## config.mk

```make
export PLATFORM = ihp-sg13g2
export DESIGN_NAME = imem_boot_loader
export DESIGN_NICKNAME = d
export VERILOG_FILES = /design/src/rtl/imem_boot_loader.sv
export SDC_FILE = /design/constraint.sdc
export NUM_CORES = 1
export LEC_CHECK = 0
export ABC_AREA = 1
export BUFFER_PORTS_ARGS = -buffer_cell sg13g2_buf_2
export CAP_MARGIN = 0
export CORE_AREA = 18 18 124 127
export CTS_CLUSTER_DIAMETER = 50
export DETAILED_ROUTE_END_ITERATION = 8
export DIE_AREA = 0 0 142 145
export GPL_TIMING_DRIVEN = 0
export PLACE_DENSITY = 0.95
export SETUP_SLACK_MARGIN = 0.15
export SYNTH_ARGS = -nofsm -noshare
export SYNTH_HDL_FRONTEND = slang
export SYNTH_SLANG_ARGS = --single-unit
```

## constraint.sdc

```tcl
create_clock -name clk -period 2.7 [get_ports clk]
set_input_delay 0.135 -clock clk [delete_from_list [all_inputs] [get_ports clk]]
set_output_delay 0.135 -clock clk [all_outputs]
set_load 0.01 [all_outputs]
```

## src/rtl/imem_boot_loader.sv

```systemverilog
// Byte-stream boot loader: assembles big-endian 16-bit words from a
// length-prefixed image, writes them to imem, then releases the core.
module imem_boot_loader #(
  parameter int DEPTH  = 256,
  parameter int ADDR_W = 16
) (
  input  logic              clk,
  input  logic              rst,
  input  logic              start,
  input  logic              byte_valid,
  input  logic [7:0]        byte_data,
  output logic              byte_ready,
  output logic              imem_wr_en,
  output logic [ADDR_W-1:0] imem_wr_addr,
  output logic [15:0]       imem_wr_data,
  output logic              cpu_rst,
  output logic              busy,
  output logic              done,
  output logic              err,
  output logic [ADDR_W-1:0] words_loaded
);

  typedef enum logic [2:0] {
    IDLE,
    LEN_HI,
    LEN_LO,
    DATA_HI,
    DATA_LO,
    WRITE,
    DONE,
    ERROR
  } state_t;

  state_t      state;
  state_t      nxt;
  logic [15:0] len;
  logic [15:0] len_full;
  logic        xfer;
  logic        last;

  assign xfer     = byte_valid && byte_ready;
  assign len_full = {len[15:8], byte_data};
  assign last     = (32'(words_loaded) + 32'd1) == 32'(len);

  always_comb begin
    nxt = state;
    unique case (state)
      IDLE:    if (start) nxt = LEN_HI;
      LEN_HI:  if (xfer) nxt = LEN_LO;
      LEN_LO: begin
        if (xfer) begin
          if (len_full == 16'd0)
            nxt = DONE;
          else if (32'(len_full) > 32'(DEPTH))
            nxt = ERROR;
          else
            nxt = DATA_HI;
        end
      end
      DATA_HI: if (xfer) nxt = DATA_LO;
      DATA_LO: if (xfer) nxt = WRITE;
      WRITE:   nxt = last ? DONE : DATA_HI;
      DONE:    if (start) nxt = LEN_HI;
      ERROR:   nxt = ERROR;
      default: nxt = IDLE;
    endcase
  end

  // Flag outputs are registered from the next state so they line up
  // with the state they describe.
  always_ff @(posedge clk or posedge rst) begin
    if (rst) begin
      state        <= IDLE;
      byte_ready   <= 1'b0;
      imem_wr_en   <= 1'b0;
      imem_wr_addr <= '0;
      imem_wr_data <= '0;
      cpu_rst      <= 1'b1;
      busy         <= 1'b0;
      done         <= 1'b0;
      err          <= 1'b0;
      words_loaded <= '0;
      len          <= '0;
    end else begin
      state      <= nxt;
      byte_ready <= (nxt == LEN_HI) || (nxt == LEN_LO) ||
                    (nxt == DATA_HI) || (nxt == DATA_LO);
      busy       <= (nxt == LEN_HI) || (nxt == LEN_LO) ||
                    (nxt == DATA_HI) || (nxt == DATA_LO) ||
                    (nxt == WRITE);
      imem_wr_en <= (nxt == WRITE);
      cpu_rst    <= (nxt != DONE);
      done       <= (nxt == DONE);
      err        <= (nxt == ERROR);
      unique case (state)
        IDLE, DONE: begin
          if (start) begin
            words_loaded <= '0;
            imem_wr_addr <= '0;
          end
        end
        LEN_HI:  if (xfer) len[15:8] <= byte_data;
        LEN_LO:  if (xfer) len[7:0] <= byte_data;
        DATA_HI: if (xfer) imem_wr_data[15:8] <= byte_data;
        DATA_LO: if (xfer) imem_wr_data[7:0] <= byte_data;
        WRITE: begin
          imem_wr_addr <= imem_wr_addr + 1'b1;
          words_loaded <= words_loaded + 1'b1;
        end
        default: ;
      endcase
    end
  end

endmodule

```

==> results of run 1 <==
## synthesized netlist by cell type
| master | count |
|---|---|
| and3_1 | 1 |
| nand2_1 | 91 |
| a21oi_1 | 23 |
| a21o_1 | 1 |
| nand2_2 | 10 |
| xor2_1 | 3 |
| xnor2_1 | 9 |
| nor2b_2 | 1 |
| inv_2 | 10 |
| nand4_1 | 6 |
| dfrbpq_1 | 73 |
| nor3_1 | 8 |
| nor2_1 | 35 |
| o21ai_1 | 56 |
| nand2b_1 | 7 |
| a21oi_2 | 1 |
| nor3_2 | 3 |
| inv_1 | 55 |
| nand3_1 | 22 |
| nor2b_1 | 7 |
| nor2_2 | 13 |
| buf_1 | 9 |
| nor4_1 | 4 |
## worst max path at each step
stage                                      from                           end  slack (ns)  cells after the start
finish              words_loaded[0]$_DFFE_PP0P_                busy$_DFF_PP0_        0.44                     13
floorplan           words_loaded[0]$_DFFE_PP0P_                busy$_DFF_PP0_        0.86                     15
CTS                 words_loaded[0]$_DFFE_PP0P_                busy$_DFF_PP0_        0.46                     13
global placement                            rst  imem_wr_addr[10]$_DFFE_PP0P_        0.65                      2
global route        words_loaded[0]$_DFFE_PP0P_                busy$_DFF_PP0_        0.20                     16
detailed placement  words_loaded[0]$_DFFE_PP0P_          byte_ready$_DFF_PP0_        0.48                     13
## critical path, stage by stage, from the launching register on
cell and delay [ns]:
dfrbpq_1 0.28, nand2_2 0.09, nor3_2 0.10, nand4_1 0.22, nor3_2 0.18, nand3_1 0.22
nor3_2 0.13, nand3_1 0.23, nand2_1 0.13, xnor2_1 0.11, nand3_1 0.14, a21oi_2 0.13
nand3_1 0.12, nand3_1 0.06
## sequential cells by signal, summed over array words and instances (netlist names)
signal and cells:
err 1, cpu_rst 1, imem_wr_en 1, byte_ready 1
done 1, busy 1, state 3, len 16
words_loaded 16, imem_wr_addr 16, imem_wr_data 16
## area by class of cell
cell class | count | area share
plain buffers | 9 | 0.00829
inverters | 65 | 0.0472
repair buffers | 90 | 0.0979
clock inverters | 7 | 0.00484
clock buffers | 17 | 0.0497
flip-flops and latches | 73 | 0.454
multi-input cells | 301 | 0.338
## per-stage QoR
step	instance area [sq um]	std cells	hold WS, ns
6_report	7880	562	0.0664
5_1_grt	7880	562	0.0407
3_3_place_gp	7270	513	0.280
2_1_floorplan	6680	448	0.268
4_1_cts	7880	562	0.0488
3_5_place_dp	7450	538	0.285
## report_power, final
group	switching, W	internal, W	total (W)
clock network	0.000287	0.000454	0.000741
logic	0.000467	0.000328	0.000796
registers	0.000143	0.00189	0.00203
total	0.000897	0.00267	0.00356
## per-layer routing
layer	up-vias	wire (microns)
Metal1	1715	-
Metal5	-	0
Metal2	1487	6740
Metal4	0	663
Metal3	109	5720
## kinds of logic after synthesis
family | count (synthesis) | share of synthesized area
buffers and inverters | 74 | 0.0655
xor gates and xnor gates | 12 | 0.0261
AOI/OAI and AO/OA | 81 | 0.111
and+or+nand+nor | 208 | 0.262
DFF | 73 | 0.535
==> reports/summary.txt, run 1 <==
Status -> complete, but fails checks
Failing checks -> fanout limit
Hold WC Path Type -> in2reg
Yosys warns -> 1
Setup WS pre-CTS -> 0.485 ns
Later-pin clock latency in the skew report -> 0.33 ns
Clock sink total -> 73
Metal3 Use GR -> 0.134
Starting DRC count in detailed routing -> 279
Data arrival time at the worst-slack endpoint -> 2.47 ns
Fin crit share -> 0.835
Sequential area share after synthesis -> 0.535
Mapped Area -> 6680 sq um
# setup viols final -> 0
FF+latch area -> 3580 sq um
DR vias/cell -> 5.89
Largest net degree at the start of global routing -> 17
CTS Buffer Depth -> 2
Area contributors post-synth -> dfrbpq_1, nand2_1, o21ai_1
Synth Area per Inst -> 14.9 sq um
Post-synthesis instance total -> 448
Slew headroom -> 0.883
Yosys cell types -> 23
I/O pin total -> 66
Final Max Tran Viols -> 0
CTS tree -> built
P_leak -> 257 nW
Number of global-route vias before repair -> 3166
Worst Setup End Kind -> flop
CP required -> 2.91 ns
Post-synth top area cell -> dfrbpq_1
Gr busiest metal -> Metal2
Fill cells -> 507
Worst-margin pin slew -> 0.294 ns
Hold EP -> imem_wr_data[0]$_DFFE_PP0P_
Std-Cell Rows -> 28
Postcts setup bufs -> 0
Initial antenna violation count -> 0
WL final -> 13.1 mm
IO Port Bufs -> 65
Max-cap check violation count -> 0
Metal4 usage -> 0.00330
CTS root buffer -> buf_4
DR pass1 iterations -> 4
ANT cells -> 0
Final ANT Viol Nets -> 0
Resized Gates After CTS -> 0
Worst Skew -> 0.00318 ns
CTS Buf Count -> 17
FF-to-FF Start -> words_loaded[0]$_DFFE_PP0P_
Die Span X -> 142 microns
GR Util Metal2 -> 0.230
Hold path cells -> 3
Total power -> 0.00356 W
CTS H-Tree Depth -> 4
First-pass GRT wire length -> 20.4 mm
Commonest non-fill, non-tap cells in the layout -> nand2_1, dfrbpq_1, buf_2
Final hold vios -> 0
Remaining global-route overflow -> 0
Setup TNS -> 0 ns
Hold-fix buffers, CTS -> 0
Mapped Nets -> 460
Share of layout cells above drive strength 1 -> 0.214
Residual DRC -> 0
Global-route usage over all layers -> 0.0894
Total number of vias -> 3311
Worst r2r path cells -> 13
Fmax -> 443 MHz
CTS clk-pin slew, worst paths -> 0.03 ns
RSZ-0062 raised after global routing -> no
Crit path time final -> 2.26 ns
Starting Density -> 0.598
RR Endpoint -> busy$_DFF_PP0_
Synth top area share -> 0.535
Drt wl/cell -> 23.4 microns
VDD IR-drop max -> 0.00443 V
Crit Path Max Fanout -> 8
#FFs+latches synth -> 73
R2R Setup Slk -> 0.44 ns
Cell Pwr Density -> 452 nW/um^2
Hold_sp -> byte_data[0]
Tap Cells -> 0
Hpwl dp -> 10.3 mm
Die Y -> 145 microns
Multi-input logic area -> 2670 sq um
Total core area -> 11200 sq um
GPL Wtd Cong -> 0.548
Critical path class -> reg2reg
Final worst slack -> 0.444 ns
Area Overhead vs Synth -> 18.0%
Critical Path Start Type -> flop
Leading cell type in the layout, fill and taps excluded -> nand2_1
Final #Nets -> 569
Final core utilization -> 0.705
Pins over their fanout limit -> 1
Die ar. -> 20600 sq um
(Power assumes the default switching activity.)
==> run 2, diff against run 1 <==
--- a/config.mk
+++ b/config.mk
@@ -8,12 +8,12 @@
 export ABC_AREA = 1
 export BUFFER_PORTS_ARGS = -buffer_cell sg13g2_buf_2
 export CAP_MARGIN = 0
-export CORE_AREA = 18 18 124 127
+export CORE_AREA = 18 18 134 137
 export CTS_CLUSTER_DIAMETER = 50
 export DETAILED_ROUTE_END_ITERATION = 8
-export DIE_AREA = 0 0 142 145
+export DIE_AREA = 0 0 152 155
 export GPL_TIMING_DRIVEN = 0
-export PLACE_DENSITY = 0.95
+export PLACE_DENSITY = 0.86
 export SETUP_SLACK_MARGIN = 0.15
 export SYNTH_ARGS = -nofsm -noshare
 export SYNTH_HDL_FRONTEND = slang
==> constraint.sdc (replaced) <==
create_clock -name clk -period 1.9 [get_ports clk]
set_input_delay 0.095 -clock clk [delete_from_list [all_inputs] [get_ports clk]]
set_output_delay 0.095 -clock clk [all_outputs]
set_load 0.01 [all_outputs]
==> run 2 against run 1 <==
  * Via count grew 36%
  * Sequential power up 42%
  * Hold slack got worse by 0.037 ns
  * Cell area up 22%
  * Clock power up 46%
  * The run ends with fanout limit, setup timing unresolved
==> reports/summary.txt, run 2 (synthesis gave the netlist of run 1 again) <==
Share of layout cells above drive strength 1 -> 0.278
Fmax -> 452 MHz
Number of global-route vias before repair -> 4057
Final core utilization -> 0.710
Area after DPL -> 7460 sq um
Final Cell Area -> 9620 sq um
Pins over their fanout limit -> 1
Critical path class -> reg2reg
Placed cells -> 538
Critical Path Start Type -> flop
Worst Setup End Kind -> flop
Std-Cell Rows -> 31
Worst-margin pin slew -> 0.325 ns
Commonest non-fill, non-tap cells in the layout -> buf_1, buf_2, nand2_1
Hold WC Path Type -> in2reg
Global-route usage over all layers -> 0.101
CTS root buffer -> buf_4
Crit-path max cell delay -> 0.22 ns
CTS tree -> built
Sw Ratio -> 0.272
Crit Path Max Fanout -> 5
Cell Pwr Density -> 571 nW/um^2
Total number of vias -> 4507
Residual DRC -> 0
Final hold vios -> 0
Tap Cells -> 0
Most frequent cell on the critical path -> buf_1
Final Max Tran Viols -> 0
Setup TNS -> -2.46 ns
Die Y -> 155 microns
Clock power share -> 0.197
Largest net degree at the start of global routing -> 17
P_sw -> 0.00149 W
First-pass GRT wire length -> 26.8 mm
CTS clk-pin slew, worst paths -> 0.03 ns
IO Port Bufs -> 65
I/O pin total -> 66
Final worst slack -> -0.313 ns
CTS Buf Count -> 17
Slowest cell on crit path -> dfrbpq_2
Internal Power -> 0.00400 W
Failing checks -> fanout limit, setup timing
Max-cap check violation count -> 0
Clock sink total -> 73
Total core area -> 13600 sq um
Worst-path cell chain -> buf_8 > buf_1 > nand4_1 > nand2_1 > buf_1 > buf_1 > buf_1 > buf_1 > buf_1 > buf_1 > buf_1 > buf_1 > buf_1 > buf_1 > buf_1 > buf_1 > buf_1 > buf_1 > buf_1 > buf_1 > buf_1 > buf_1 > buf_1 > o21ai_1
DR vias/cell -> 6.03
CP required -> 2.10 ns
Leading cell type in the layout, fill and taps excluded -> buf_1
Starting DRC count in detailed routing -> 460
Area Overhead vs Synth -> 44.0%
Initial antenna violation count -> 0
Worst Skew -> 0.00492 ns
RSZ-0062 raised after global routing -> yes
DR pass1 iterations -> 4
Final #Nets -> 754
Die ar. -> 23600 sq um
Final ANT Viol Nets -> 0
Fin crit share -> 1.16
Drt wl/cell -> 25.9 microns
Die Span X -> 152 microns
Setup WS pre-CTS -> -0.326 ns
# setup viols final -> 18
Final Non-Filler Cells -> 747
Comb pwr share -> 0.279
WL final -> 19.4 mm
Seq pwr share -> 0.525
Slew headroom -> 0.870
Data arrival time at the worst-slack endpoint -> 2.42 ns
CTS H-Tree Depth -> 4
Hpwl dp -> 10.4 mm
P_leak -> 331 nW
CTS Buffer Depth -> 2
Starting Density -> 0.493
GPL Wtd Cong -> 0.544
VDD IR-drop max -> 0.00845 V
Remaining global-route overflow -> 0
Crit path time final -> 2.21 ns
Status -> complete, but fails checks
Later-pin clock latency in the skew report -> 0.34 ns
ANT cells -> 0
run 2: critical path, delay by kind of cell (launching register included):
| family | cells | cell delay [ns] |
|---|---|---|
| and+or+nand+nor | 2 | 0.33 |
| buffers and inverters | 21 | 1.43 |
| AOI/OAI and AO/OA | 1 | 0.07 |
| DFF | 1 | 0.22 |
run 2: final timing paths:
check | from | end | slack (ns) | depth (start not counted)
min reg2reg | len[1]$_DFFE_PP0P_ | len[1]$_DFFE_PP0P_ | 0.30 | 2
min | byte_data[1] | imem_wr_data[1]$_DFFE_PP0P_ | 0.03 | 3
max | words_loaded[0]$_DFFE_PP0P_ | words_loaded[3]$_DFFE_PP0P_ | -0.31 | 24
min in group asynchronous | rst | len[15]$_DFFE_PP0P_ | 0.13 | 3
max in group asynchronous | rst | done$_DFF_PP0_ | 1.21 | 5
max reg2reg | words_loaded[0]$_DFFE_PP0P_ | words_loaded[3]$_DFFE_PP0P_ | -0.31 | 24
run 2: final cells by class:
cell class / count / area [sq um]
plain buffers: 9 / 65.3
inverters: 65 / 385
repair buffers: 275 / 2360
flip-flops and latches: 73 / 3590
fillers: 556 / 3940
multi-input cells: 301 / 2790
clock buffers: 17 / 392
clock inverters: 7 / 38.1
run 2: repair_timing:
action | 4_1_cts | 5_1_grt
setup buffers | 150 | 34
endpoints found under the setup margin | 28 | 33
resized for setup | 32 | 60
pin swaps | 29 | 39
hold buffers | 0 | 1
endpoints found under the hold margin | 0 | 3
run 2: power by group through the flow:
stage          registers (W)  logic, W  clock network, W
6_report             0.00288   0.00153           0.00108
5_1_grt              0.00291   0.00169           0.00116
4_1_cts              0.00287   0.00133           0.00109
3_5_place_dp         0.00290   0.00113                 0
3_3_place_gp         0.00289   0.00105                 0
2_1_floorplan        0.00291  0.000667                 0
run 2: stage by stage:
step                      power [W]  hold slack (ns)
after global placement      0.00394            0.280
final                       0.00549           0.0297
after detailed placement    0.00403            0.288
after CTS                   0.00529         0.000628
after floorplan             0.00357            0.236
after global routing        0.00575           0.0150
run 2: layer usage:
layer | routed length (microns) | track usage | up-vias | share of wire
Metal1 | - | - | 2090 | -
Metal3 | 7450 | 0.135 | 358 | 0.38
Metal5 | 9 | 0 | - | 0.00046
Metal2 | 9610 | 0.273 | 2057 | 0.50
Metal4 | 2300 | 0.0188 | 2 | 0.12
